==> src/rtl/ofdm_frame_sched.sv <==
`timescale 1ns/1ps
// OFDM frame scheduler: walks preamble then data symbols, tags each subcarrier slot and pops QAM/pilot sources.
// Latency: sop one cycle after start; backpressure: slot and all outputs hold while ready_in is low.
module ofdm_frame_sched #(
    parameter int N_FFT      = 2048,
    parameter int GUARD_LO   = 100,
    parameter int GUARD_HI   = 100,
    parameter int PILOT_STEP = 12,
    parameter int N_PRE      = 1,
    parameter int N_DATA     = 8
) (
    input  logic                     clk,
    input  logic                     res,
    input  logic                     en,
    input  logic                     start,
    input  logic                     ready_in,
    input  logic                     data_valid,
    output logic                     valid_out,
    output logic [1:0]               sel,
    output logic [$clog2(N_FFT)-1:0] count,
    output logic [7:0]               sym,
    output logic                     pilot_sign,
    output logic                     data_req,
    output logic                     pilot_req,
    output logic                     sop,
    output logic                     eos,
    output logic                     eof,
    output logic                     busy
);

    localparam int CW = $clog2(N_FFT);
    localparam int PW = (PILOT_STEP > 1) ? $clog2(PILOT_STEP) : 1;

    localparam logic [CW-1:0] K_LAST   = CW'(N_FFT - 1);
    localparam logic [CW-1:0] K_DC     = CW'(N_FFT / 2);
    localparam logic [CW-1:0] K_HI     = CW'(N_FFT - 1 - GUARD_HI);
    localparam logic [CW-1:0] K_LO     = CW'(GUARD_LO);
    localparam logic [PW-1:0] PH_LAST  = PW'(PILOT_STEP - 1);
    localparam logic [7:0]    PRE_LAST = 8'(N_PRE - 1);
    localparam logic [7:0]    SYM_LAST = 8'(N_PRE + N_DATA - 1);

    localparam logic [1:0] SEL_NULL   = 2'd0;
    localparam logic [1:0] SEL_PREAMB = 2'd1;
    localparam logic [1:0] SEL_PILOT  = 2'd2;
    localparam logic [1:0] SEL_DATA   = 2'd3;

    typedef enum logic [1:0] {
        S_IDLE = 2'd0,
        S_PRE  = 2'd1,
        S_BODY = 2'd2
    } state_t;

    state_t        state;
    state_t        state_nxt;
    logic [6:0]    lfsr;
    logic [PW-1:0] phase;
    logic          accept;
    logic          last_slot;
    logic          last_frame;
    logic          null_slot;

    assign accept     = valid_out & ready_in;
    assign last_slot  = (count == K_LAST);
    assign last_frame = last_slot & (sym == SYM_LAST);
    assign null_slot  = (count < K_LO) | (count > K_HI) | (count == K_DC);

    always_ff @(posedge clk or negedge res) begin
        if (!res) begin
            state <= S_IDLE;
        end else if (en) begin
            state <= state_nxt;
        end
    end

    always_comb begin
        state_nxt = state;
        case (state)
            S_IDLE:  if (start) state_nxt = S_PRE;
            S_PRE:   if (accept && last_slot && sym == PRE_LAST) state_nxt = S_BODY;
            S_BODY:  if (accept && last_frame) state_nxt = S_IDLE;
            default: state_nxt = S_IDLE;
        endcase
    end

    // Phase tracks (count - GUARD_LO) mod PILOT_STEP for the slot on display, so no divider is needed.
    always_ff @(posedge clk or negedge res) begin
        if (!res) begin
            count <= '0;
            sym   <= '0;
            lfsr  <= 7'h7F;
            phase <= '0;
        end else if (en) begin
            if (state == S_IDLE) begin
                if (start) begin
                    count <= '0;
                    sym   <= '0;
                    lfsr  <= 7'h7F;
                    phase <= '0;
                end
            end else if (accept) begin
                if (last_slot) begin
                    count <= '0;
                    phase <= '0;
                    sym   <= last_frame ? 8'd0 : sym + 8'd1;
                    if (state == S_BODY) begin
                        lfsr <= {lfsr[5:0], lfsr[6] ^ lfsr[3]};
                    end
                end else begin
                    count <= count + CW'(1);
                    if (count < K_LO || phase == PH_LAST) begin
                        phase <= '0;
                    end else begin
                        phase <= phase + PW'(1);
                    end
                end
            end
        end
    end

    always_comb begin
        sel = SEL_NULL;
        case (state)
            S_PRE: sel = SEL_PREAMB;
            S_BODY: begin
                if (null_slot) begin
                    sel = SEL_NULL;
                end else if (phase == '0) begin
                    sel = SEL_PILOT;
                end else begin
                    sel = SEL_DATA;
                end
            end
            default: sel = SEL_NULL;
        endcase
        busy       = (state != S_IDLE);
        // Only DATA slots wait on the QAM source; everything else flows regardless.
        valid_out  = en & busy & ((sel != SEL_DATA) | data_valid);
        data_req   = valid_out & ready_in & (sel == SEL_DATA);
        pilot_req  = valid_out & ready_in & (sel == SEL_PILOT);
        sop        = valid_out & (sym == 8'd0) & (count == '0);
        eos        = valid_out & last_slot;
        eof        = valid_out & last_frame;
        pilot_sign = busy & lfsr[6];
    end

endmodule

==> config.mk <==
export PLATFORM = asap7
export DESIGN_NAME = ofdm_frame_sched
export DESIGN_NICKNAME = d
export VERILOG_FILES = /design/src/rtl/ofdm_frame_sched.sv
export SDC_FILE = /design/constraint.sdc
export NUM_CORES = 1
export LEC_CHECK = 0
export BUFFER_PORTS_ARGS = -buffer_cell BUFx2_ASAP7_75t_R
export CORE_MARGIN = 2.5
export CORE_UTILIZATION = 48
export CORNER = WC
export DETAILED_ROUTE_END_ITERATION = 12
export HOLD_SLACK_MARGIN = 15.0
export PLACE_DENSITY_LB_ADDON = 0.25
export SLEW_MARGIN = 10
export SYNTH_ARGS = -nofsm -noshare
export SYNTH_HDL_FRONTEND = slang
export SYNTH_SLANG_ARGS = --single-unit
==> constraint.sdc <==
# times in ps, capacitances in fF
create_clock -name clk -period 570 [get_ports clk]
set_input_delay 114 -clock clk [delete_from_list [all_inputs] [get_ports clk]]
set_output_delay 114 -clock clk [all_outputs]
set_load 5 [all_outputs]
# Word-level counts from Yosys, hierarchy flattened
# Index checks and enable logic that the tools add are counted.
# W data, S select, Z words.
# word_totals
mem_count,0
ff_bits,32
latchBits,0
ramBits,0
input_bits,6
elab_cells,79
romBits,0
out_inout_bits,29
# op_classes
eq_ne,12
magnitude_cmp,2
shift,0
mul,0
n_mux,26
div,0
n_bitwise,15
addsub,3
n_reduce_logical,16
# op_table
cell,count
$mux W11,4
$mux W8,5
$mux W7,5
$eq A11 B11 Y1 const B,2
$mux W4,5
$add A11 B1 Y11 const B,1
$and A1 B1 Y1,11
$gt A11 B11 Y1 const B,1
$logic_not A11 Y1,1
$lt A11 B7 Y1 const B,1
$add A8 B1 Y8 const B,1
$eq A8 B4 Y1 const B,1
$logic_not A8 Y1,1
$mux W2,4
$ne A2 B2 Y1 const B,4
$reduce_and A4 Y1,2
$reduce_bool A2 Y1,4
$eq A2 B2 Y1 const B,3
$pmux W2 S3,1
$reduce_and A5 Y1,1
$add A4 B1 Y4 const B,1
$eq A4 B4 Y1 const B,1
$logic_not A4 Y1,1
$pmux W2 S2,1
8 further kinds,12

# Logic depth before layout (Yosys ltp)
# Gate-level depths: netlist of the first run.
# logic_depth
ltp_word,13
depth_mapped,10
ltp_nobuf,7

# Worst setup path after synthesis of the first run
# No wires, ideal clock.
# synth_path
path_kind,register to output
startpoint,reg count[6]
endpoint,out sop
stages_incl_launch_ff,8
t_required_ps,456.0
path_buffers,2
t_arrival_ps,457.2
slack_ps,-1.2
path_cell_list,DFFASRHQNx1 -> OR2x2 -> OA21x2 -> OR5x1 -> BUFx6f -> OA211x2 -> BUFx2 -> AND3x1
# synth_between
elab_chain_len,10
word_cells_on_any_way,13
classes_between,2 x order compare; 2 x eq/ne; 2 x mux; 6 x bitwise; 1 x reduce/logical
# synth_rtl
element,line_no,source
"start, declared",20,"output logic [$clog2(N_FFT)-1:0] count,"
"start signal, assigned",109,count <= count + CW'(1);
$lt A11 B7 Y1 / $gt A11 B11 Y1 (equally long branches),65,assign null_slot = (count < K_LO) | (count > K_HI) | (count == K_DC);
$or A1 B1 Y1,65,
$or A1 B1 Y1 (*),65,
$mux W2 (*),125,if (null_slot) begin
$pmux W2 S2 (*),122,case (state)
$ne A2 B2 Y1 (*),137,valid_out = en & busy & ((sel != SEL_DATA) | data_valid);
$or A1 B1 Y1 (*),137,
$and A1 B1 Y1 (*),137,
via valid_out,18,"output logic valid_out,"
$and A1 B1 Y1 (*) (2 in a row),140,sop = valid_out & (sym == 8'd0) & (count == '0);
"end, declared",25,"output logic sop,"
# The timed path passes the listed nets; every way through them passes the cells marked *.

# Worst setup path after layout of the first run
# layout_path
startpoint,reg count[4]
endpoint,out eof
# layout_between
elab_chain_len,9
word_cells_on_any_way,13
classes_between,2 x order compare; 3 x eq/ne; 2 x mux; 6 x bitwise
# layout_rtl
element,line_no,source
$lt A11 B7 Y1 / $gt A11 B11 Y1 (equally long branches),65,
$or A1 B1 Y1 (2 in a row),65,
$mux W2,125,
$pmux W2 S2,122,
$ne A2 B2 Y1,137,
$or A1 B1 Y1,137,
$and A1 B1 Y1,137,
$and A1 B1 Y1 (*),142,eof = valid_out & last_frame;
"end, declared",27,"output logic eof,"
# Every way passes the cells marked *; elsewhere a longest branch is shown, timed or not.

==> results.md, run 1 <==
- First-pass GRT wire length: between 1000 and 1500 um
- Gr ovfl total: 0
- Initial core utilization: about half
- Failing checks: setup timing
- Pin count of the biggest net entering global routing: 22
- Mapped Area: between 20 and 30 um^2
- Antenna cells: 0
- Syn-to-layout area delta: 25.28%
- Critical Path Start Type: flop
- Final hold vios: 0
- Pint: roughly 120 uW
- Drt pass-1 iters: 4
- Worst-Skew Late Latency: between 70 and 80 ps
- Max cap viols: 0
- Antenna-violating nets left: 0
- CP endpoint kind: primary output
- I/O Buffers: 34
- FF+latch count, synth: 32
- Area of the die: between 150 and 200 um^2
- Peak Freq: between 1500 and 2000 MHz
- Worst IR Drop VDD: 1486 uV
- Yosys cell types: 31
- Vias per cell: 6.543
- Hold_buf cts: 0
- Post-synthesis sequential area ratio: 40.84%
- DRC errors left: 0
- Die Width: 12.87 um
- Setup violators final: 7
- Critical-path top delay cell: DFFASRHQNx1
- Worst Setup Path Type: reg -> out
- Num CTS Buffers: 5
- DRT iter0 DRCs: 53
- Core Util, Final: between 60% and 70%
- Most used DFF post-synth: DFFASRHQNx1
- H-tree depth: 2
- Clock Skews: slightly above 7 ps
- Period utilization: 107.2%
- Async set-reset flop share out of synthesis: 100.0%
- Worst slew pin tran: approximately 170 ps
- Combinational power share: between 40% and 50%
- CTS tree: done
- Max-slew violations: 0
- Fin Hold WS: around 54 ps
- # clock sinks: 32
- Worst r2r src: count[6]$_DFFE_PN0P_
- Worst slew margin: 48.09%
- Static Leak: 0.4092 uW
- Routed Wire Length: ~670 um
- Die Height: approximately 13 um
- Min setup slack post-route: -41.30 ps
- Total Nets Final: between 300 and 400
- Clock Tree Root: BUFx2
- Via count: approximately 2400
- Crit-path max cell delay: between 100 and 150 ps
- CP startpoint: count[4]$_DFFE_PN0P_
- Cells on worst reg2reg path: 8
- GRT Overall Usage: about 5%
- Core Footprint: a little under 60 um^2
- Final Wtd Congestion: 0.5791
- CP Data Required Time: 456 ps
- Hold crit path type: in -> async
- Clock Pin Slew Worst Setup and Hold Paths: between 40 and 50 ps
- Flop pwr share: a little over a third
- Rows: 28
- Wire per inst: ~1.8 um
- Most common cell after layout, fill and taps aside: BUFx2
- Vias in the first global route: 2195
- Mapped Cells: approximately 220
- Status: finished, violations left
- IO Pins: 35
- Crit-path cells: AND4x1 > AND5x1 > OR5x1 > OA211x2 > AND2x2 > BUFx6f
- Commonest cells after routing, fill and taps aside: BUFx2 (59), DFFASRHQNx1 (32), TIEHIx1 (32), INVx1 (30), AND3x1 (20)
- Clock share of power: 20.9%
- Arrival @ worst endpoint: slightly below 500 ps
- Worst-path maximum fanout: 5
- RSZ-0062 raised after global routing: true
- Warnings from Yosys: 1
- Syn_area_per_cell: roughly 0.13 um^2
- PD cells: ~5200 mW/mm^2
- Switch share: between 30% and 40%
- Share of cells above drive strength 1: around a third
- HPWL Detailed: about 530 um
- Switching power: 74.70 uW
- CTS max path bufs: 2
- Final min period: ~610 ps
[routing by layer]
layer | wire length [um] | global-route usage [%] | vias up | part of all wire [%]
M1 | - | - | 923 | -
M7 | 0 | 0 | - | 0
M6 | 0 | 0 | 0 | 0
M5 | 19 | 1.177 | 0 | 2.8
M4 | 89 | 2.504 | 24 | 13
M3 | 325 | 9.500 | 174 | 49
M2 | 235 | 10.80 | 1287 | 35
[power groups by stage]
stage          Sequential, uW  Clock (uW)  Combinational, uW
6_report                 70.7        40.6               82.5
5_1_grt                  71.7        42.8               87.1
4_1_cts                  70.7        41.2               82.5
3_5_place_dp             73.6           0               74.7
3_3_place_gp             73.2           0               74.0
2_1_floorplan            72.6           0               61.2
[logic make-up after synthesis]
family | after synthesis | share of synthesized area (%)
compound gates | 62 | 22.73
flops | 32 | 40.84
buf+inv | 44 | 9.033
simple gates | 84 | 26.71
other cells | 1 | 0.1473
xor+xnor | 1 | 0.5400
[synth_stat cells (all sizes together) (7+ instances only)]
library cell  number  share of area (%)
OR3               16                4.7
AND3              21                6.2
AO21              17                5.0
NOR2               7                2.1
INV               31                4.6
AND4              11                3.9
OR2                7                2.2
OA21              10                3.4
NAND2              7                2.1
DFFASRHQN         32                 41
BUF               13                4.5
OAI21             14                5.5
AOI21              9                3.5
[final timing paths]
kind / to / slack [ps]
worst min register to register: lfsr[5]$_DFFE_PN1P_ / 81
worst max-delay path: eof / -41
worst max register to register: lfsr[4]$_DFFE_PN1P_ / 35
max in group asynchronous: sym[7]$_DFFE_PN0P_ / 384
worst min-delay path: count[4]$_DFFE_PN0P_ / 54
min in group clk: lfsr[5]$_DFFE_PN1P_ / 81
[cell type report]
type | count | area, um^2
Clock buffer | 8 | 0.9477
Fill cell | 337 | 21.58
Inverter | 31 | 1.371
Multi-Input combinational cell | 147 | 14.86
Sequential cell | 32 | 12.13
Tap cell | 56 | 1.633
Tie cell | 32 | 1.400
Timing Repair Buffer | 62 | 4.870
[metrics by stage]
stage | cells | cell area, um^2 | worst slack, ps | setup TNS (ps) | total power, uW
after floorplan | 255 | 31.07 | -0.8231 | -1.646 | 133.8
after global routing | 368 | 37.21 | -59.91 | -351.0 | 201.5
after CTS | 366 | 37.02 | -42.63 | -269.1 | 194.4
after detailed placement | 347 | 34.95 | 28.80 | 0 | 148.3
final | 368 | 37.21 | -41.30 | -217.1 | 193.8
after global placement | 347 | 34.95 | 37.50 | 0 | 147.2
[registers in the layout, indices dropped and copies added (netlist names)]
signal,cells
sym,8
count,11
lfsr,7
state,2
phase,4
[what timing repair did]
action                     CTS  global route
gates cloned                 0             0
pin swaps                    9             2
setup endpoints to repair    8             8
setup buffers               11             2
gates resized for setup     12             3
[critical path: cells and delay by family, from the launching register on]
family	cells	cell delay [ps]
AND/OR/NAND/NOR	4	205
flip-flops	1	120
AO/OA/AOI/OAI	1	66
buffers and inverters	1	29
Note: power is estimated with default switching activity, not from simulation.
==> inputs of run 2 (changes only) <==
--- a/config.mk
+++ b/config.mk
@@ -11,4 +11,5 @@
 export CORNER = WC
 export DETAILED_ROUTE_END_ITERATION = 12
+export GPL_TIMING_DRIVEN = 0
 export HOLD_SLACK_MARGIN = 15.0
 export PLACE_DENSITY_LB_ADDON = 0.25
==> constraint.sdc (replaced) <==
# times in ps, capacitances in fF
create_clock -name clk -period 570 [get_ports clk]
set_input_delay 114 -clock clk [delete_from_list [all_inputs] [get_ports clk]]
set_output_delay 114 -clock clk [all_outputs]
set_load 1 [all_outputs]
==> run 2 against run 1 <==
Net effect: clock-buffer cell count shrank 1; register-to-register slack lost 7 ps; via count shrank 1.1%; critical path depth grew 1; the run still ends with setup timing unresolved.
==> results.md, run 2 (synthesis gave the netlist of run 1 again) <==
- CTS tree: done
- Worst IR Drop VDD: 1151 uV (-23%)
- # clock sinks: 32 (unchanged)
- Antenna-violating nets left: 0 (unchanged)
- Design Area, Final: 37.28 um^2 (+0.20%)
- Crit-path max cell delay: 100 ps (-20 ps)
- Via count: 2381 (-1.1%)
- Arrival @ worst endpoint: 488 ps (-9 ps)
- Most common cell after layout, fill and taps aside: BUFx2
- DRT iter0 DRCs: 45 (-15%)
- Final Wtd Congestion: 0.5536 (-4.4%)
- Max-slew violations: 0 (unchanged)
- Pin count of the biggest net entering global routing: 33 (+50%)
- Num CTS Buffers: 5 (unchanged)
- Area of the multi-input gates: 14.99 um^2 (+0.88%)
- Worst slew margin: 26.92% (-21 points)
- Placed Area: 35.17 um^2 (+0.63%)
- First-pass GRT wire length: 1019 um (-5.0%)
- Worst Setup Path Type: reg -> out
- Die Width: 12.87 um (unchanged)
- Clock Skews: 8.668 ps (+1.579 ps)
- Final min period: 602.3 ps (-9.002 ps)
- Place WS: -12.64 ps (-41.45 ps)
- Vias per cell: 6.488 (-0.85%)
- HPWL Detailed: 488.2 um (-8.4%)
- Setup violators final: 8 (+1)
- PD cells: 4786 mW/mm^2 (-8.1%)
- CTS max path bufs: 2 (unchanged)
- Fin Hold WS: 75.20 ps (+21.65 ps)
- Die Height: 12.87 um (unchanged)
- Antenna cells: 0 (unchanged)
- Largest Register: count
- RSZ-0062 raised after global routing: true
- Placed insts: 345 (-0.58%)
- Worst-path maximum fanout: 4 (-1)
- Syn-to-layout area delta: 25.53%
- Gr ovfl total: 0 (unchanged)
- M4 Wirelength: 78 um (-12%)
- Clock Tree Root: BUFx2
- Period utilization: 105.7% (-1.6 points)
- Sum Neg Setup Slack: -190.0 ps (+27.12 ps)
- Worst-Skew Late Latency: 77 ps (about the same)
- Commonest cells after routing, fill and taps aside: BUFx2 (51), DFFASRHQNx1 (32), TIEHIx1 (32), INVx1 (30), AND3x1 (20)
- M3 wire length: 309 um (-4.9%)
- Critical Path Start Type: flop
- Status: finished, violations left
- Max cap viols: 0 (unchanged)
- IO Pins: 35 (unchanged)
- M2 WL: 244 um (+3.8%)
- DRC errors left: 0 (unchanged)
- Area of the die: 165.5 um^2 (unchanged)
- CP endpoint kind: primary output
- Failing checks: setup timing
- I/O Buffers: 34 (unchanged)
- Peak Freq: 1660 MHz (+1.5%)
- Final hold vios: 0 (unchanged)
- Drt pass-1 iters: 2 (-2)
- GRT Overall Usage: 4.696% (-0.23 points)
- Worst slew pin tran: 233.9 ps (+67.74 ps)
- Rows: 28 (unchanged)
- Register area: 12.13 um^2 (unchanged)
- Critical-path top delay cell: DFFASRHQNx1
- H-tree depth: 2 (unchanged)
- Initial core utilization: 50.52% (unchanged)
- Crit-path cells: BUFx6f > AND4x1 > AND5x1 > OR5x1 > OA211x2 > AND2x2 > BUFx3
- Max reg flops: 11 (unchanged)
- Layout fillers: 345 (+2.4%)
- Wire per inst: 1.774 um (-2.4%)
- Min setup slack post-route: -32.29 ps (+9.002 ps)
- Core Footprint: 58.79 um^2 (unchanged)
- Clock Pin Slew Worst Setup and Hold Paths: 52 ps (+6 ps)
- Largest registers: count (11), sym (8), lfsr (7)
- Total Nets Final: 316 (-0.32%)
- Final std cells w/o fill: 367 (-0.27%)
- Routed Wire Length: 651 um (-2.7%)
- Hold_buf cts: 0 (unchanged)
- Share of cells above drive strength 1: 34.73% (+0.11 points)
- Vias in the first global route: 2079 (-5.3%)
- Hold crit path type: in -> async
- CP Data Required Time: 456 ps (about the same)
- Static Leak: 0.4128 uW (+0.87%)
run 2: final cells by class:
| type | count | share of cell area (%) |
|---|---|---|
| clock buffer | 7 | 1.916 |
| tap | 56 | 4.380 |
| clock inverter | 1 | 0.1955 |
| inverter | 31 | 3.715 |
| timing repair buffer | 50 | 10.32 |
| sequential | 32 | 32.54 |
| multi-input combinational | 147 | 40.20 |
| buffer | 11 | 2.972 |
| tie | 32 | 3.754 |
run 2: where the power goes:
part	total [uW]	internal (uW)	switching, uW	leakage [uW]
clock network	34.6	16.8	17.8	0.0124
registers	70.0	58.3	11.6	0.0804
logic	73.8	39.7	33.8	0.320
total	178	115	63.2	0.413
run 2: path summary, 6_finish.rpt:
check	startpoint	end	slack, ps	cells after the start
worst max-delay path	count[3]$_DFFE_PN0P_	eof	-32	7
worst min-delay path	res	count[9]$_DFFE_PN0P_	75	1
worst max register to register	count[3]$_DFFE_PN0P_	count[2]$_DFFE_PN0P_	28	11
worst min register to register	lfsr[1]$_DFFE_PN1P_	lfsr[1]$_DFFE_PN1P_	82	1
max in group asynchronous	res	lfsr[4]$_DFFE_PN1P_	384	1
min in group clk	lfsr[1]$_DFFE_PN1P_	lfsr[1]$_DFFE_PN1P_	82	1
run 2: routing by layer:
layer / vias to the layer above / GRT usage [%] / part of all wire (%)
M1: 920 / - / -
M4: 23 / 2.311 / 12
M6: 0 / 0 / 0
M7: - / 0 / 0
M5: 0 / 1.153 / 2.8
M2: 1301 / 10.64 / 37
M3: 137 / 8.789 / 47
run 2: metrics by stage:
step / total power, uW / utilization (%)
after CTS: 179.2 / 63.27
after floorplan: 121.2 / -
after global routing: 185.4 / 63.42
after detailed placement: 137.9 / 59.82
after global placement: 136.9 / 59.82
final: 178.4 / 63.42
run 2: critical path: cells and delay by family (launching register included):
kind | cells | cell delay, ps
DFF | 1 | 100
and+or+nand+nor | 4 | 188
AOI/OAI and AO/OA | 1 | 61
buffers and inverters | 2 | 63
run 2: timing repair:
action	CTS	global route
gates resized for setup	12	1
pin swaps	6	4
setup endpoints to repair	8	8
setup buffers	13	3
==> inputs of run 3 (changes only) <==
- CORE_UTILIZATION: 48 -> 55
==> run 3 against run 2 <==
Net effect: the run still ends with setup timing unresolved; via count up 1.5%; worst hold slack worse by 5.3 ps; clock-buffer cell count unchanged; setup slack worse by 6.2 ps; clock power decreased by 9.8%; cell count shrank 1.1%; wire length increased by 3.2%; total power down 3.0%; core utilization rose by 9.7 points; sequential power grew 2%; critical endpoint unchanged; largest cell class unchanged.
==> results.md, run 3 (synthesis gave the netlist of run 1 again) <==
- Status: finished, violations left
- Failing checks: setup timing
- Pint: 110.5 uW (-3.7%)
- Vias per cell: 6.656 (+2.6%)
- Placed insts: 341 (-1.2%)
- # clock sinks: 32 (unchanged)
- Max-slew violations: 0 (unchanged)
- Final hold vios: 0 (unchanged)
- GR peak layer: M2
- CP endpoint kind: primary output
- Crit-path cells: BUFx2 > OR4x1 > NOR3x2 > AND3x1 > AND2x2 > BUFx3
- Antenna cells: 0 (unchanged)
- H-tree depth: 2 (unchanged)
- Hold_buf cts: 0 (unchanged)
- Combinational power share: 40.6% (-0.8 points)
- DRT iter0 DRCs: 72 (+60%)
- GRT Overall Usage: 5.385% (+0.69 points)
- Flop pwr share: 41.4% (+2.2 points)
- Worst slew pin tran: 234.6 ps (+0.7657 ps)
- CTS tree: done
- Die Width: 12.35 um (-4.0%)
- CTS max path bufs: 2 (unchanged)
- Final std cells w/o fill: 363 (-1.1%)
- HPWL Detailed: 492.6 um (+0.90%)
- Crit path max-delay family: simple AND/OR/NAND/NOR gates
- Switching power: 62.08 uW (-1.8%)
- Crit-path max cell delay: 120 ps (+20 ps)
- IO Pins: 35 (unchanged)
- Largest Register: count
- Critical Path Start Type: flop
- Final min period: 608.5 ps (+6.177 ps)
- Largest registers: count (11), sym (8), lfsr (7)
- Initial core utilization: 58.03% (+7.5 points)
- Critical path buffers and inverters: 2 (unchanged)
- Share of cells above drive strength 1: 34.41% (-0.32 points)
- Syn-to-layout area delta: 25.92%
- CP Data Required Time: 456 ps (about the same)
- Period utilization: 106.7% (+1.1 points)
- DRC errors left: 0 (unchanged)
- Die Height: 12.35 um (-4.0%)
- Antenna-violating nets left: 0 (unchanged)
- Sum Neg Setup Slack: -219.4 ps (-29.38 ps)
- Hold crit path type: in -> async
- Pin count of the biggest net entering global routing: 33 (unchanged)
- Grt M4 use: 2.765% (+0.45 points)
- Worst IR Drop VDD: 1153 uV (+0.20%)
- Final Wtd Congestion: 0.5571 (+0.63%)
- Num CTS Buffers: 5 (unchanged)
- Commonest cells after routing, fill and taps aside: BUFx2 (52), DFFASRHQNx1 (32), TIEHIx1 (32), INVx1 (30), AND3x1 (21)
- M2 Track Usage GR: 11.87% (+1.2 points)
- Peak Freq: 1643 MHz (-1.0%)
- Routed Wire Length: 672 um (+3.2%)
- Area of the die: 152.5 um^2 (-7.9%)
- Clock Tree Root: BUFx2
- PD cells: 4627 mW/mm^2 (-3.3%)
- Drt pass-1 iters: 3 (+1)
- Max reg flops: 11 (unchanged)
- Rows: 26 (-7.1%)
- Core Footprint: 51.18 um^2 (-13%)
- Global-route track usage on M3: 10.26% (+1.5 points)
- Clock Pin Slew Worst Setup and Hold Paths: 48 ps (-4 ps)
- Worst-Skew Late Latency: 78 ps (about the same)
- Setup violators final: 8 (unchanged)
- Wire per inst: 1.851 um (+4.4%)
- Vias in the first global route: 2114 (+1.7%)
- Max cap viols: 0 (unchanged)
- Worst slew margin: 26.68% (-0.24 points)
- Clock share of power: 18.0% (-1.4 points)
- Via count: 2416 (+1.5%)
- Gr ovfl total: 0 (unchanged)
- Fin Hold WS: 69.85 ps (-5.349 ps)
- First-pass GRT wire length: 1058 um (+3.8%)
- Worst Setup Path Type: reg -> out
- Static Leak: 0.4271 uW (+3.5%)
- Switch share: 35.87% (+0.43 points)
- Clock Skews: 8.884 ps (+0.2158 ps)
- Worst-path maximum fanout: 8 (+4)
- RSZ-0062 raised after global routing: true
- Min setup slack post-route: -38.47 ps (-6.178 ps)
- Arrival @ worst endpoint: 494 ps (+6 ps)
- Critical-path top delay cell: DFFASRHQNx1
- I/O Buffers: 34 (unchanged)
- Most common cell after layout, fill and taps aside: BUFx2
- Total Nets Final: 317 (+0.32%)
==> run 3: cell types whose count changed in the layout (fill, tap and decap cells not counted), sizes merged <==
cell / before / now
INV: 32 / 31
BUF: 68 / 69
==> run 3: path summary, 6_finish.rpt <==
check / from / endpoint / slack (ps) / depth (start not counted)
max in group asynchronous: res / lfsr[1]$_DFFE_PN1P_ / 383 / 1
worst min register to register: lfsr[4]$_DFFE_PN1P_ / lfsr[4]$_DFFE_PN1P_ / 82 / 1
worst max-delay path: count[6]$_DFFE_PN0P_ / eof / -38 / 6
min in group clk: start / state[1]$_DFFE_PN0P_ / 81 / 3
worst max register to register: count[3]$_DFFE_PN0P_ / count[2]$_DFFE_PN0P_ / 18 / 10
worst min-delay path: res / count[5]$_DFFE_PN0P_ / 70 / 1
==> run 3: area by class of cell <==
type,count,area [um^2]
clock buffers,7,0.6415
fillers,282,13.78
tie cells,32,1.400
repair buffers,51,4.170
plain buffers,11,1.166
well taps,52,1.516
multi-input cells,147,14.97
inverters,31,1.400
flip-flops and latches,32,12.13
==> run 3: through the flow <==
step / util [%] / setup slack [ps] / instance area (um^2) / power [uW]
floorplan: - / 29.37 / 31.06 / 121.2
global placement: 68.49 / -12.10 / 35.05 / 136.5
detailed placement: 68.49 / -13.25 / 35.05 / 137.7
CTS: 71.20 / -56.72 / 36.44 / 173.1
global route: 73.08 / -56.65 / 37.40 / 180.2
finish: 73.08 / -38.47 / 37.40 / 173.0
==> run 3: power groups by stage <==
stage                     Sequential [uW]  Clock [uW]  Combinational, uW
after detailed placement             74.6           0               63.1
final                                71.6        31.2               70.3
after CTS                            71.5        31.4               70.2
after floorplan                      72.6           0               48.6
after global placement               74.3           0               62.2
after global routing                 72.7        33.0               74.6
==> run 3: repair_timing <==
item,4_1_cts,5_1_grt
hold endpoints to repair,0,0
pin swaps,5,6
resized for setup,9,10
cloned,0,0
endpoints found under the setup margin,8,10
setup buffers,9,8
==> run 3: routing by layer <==
| metal | routed length [um] | part of all wire [%] | vias to the layer above |
|---|---|---|---|
| M1 | - | - | 922 |
| M2 | 233 | 35 | 1298 |
| M3 | 327 | 49 | 171 |
| M4 | 95 | 14 | 25 |
| M5 | 16 | 2.4 | 0 |
| M6 | 0 | 0 | 0 |
| M7 | 0 | 0 | - |
==> run 3: worst reg2reg max path, stage delays in order (launching register included) <==
cell and delay [ps]:
DFFASRHQNx1 101, BUFx6f 36, AND4x1 29, AND5x1 40, OR5x1 84, BUFx6f 39, BUFx2 33, OAI21x1 43
BUFx6f 49, OA211x2 44, BUFx6f 24
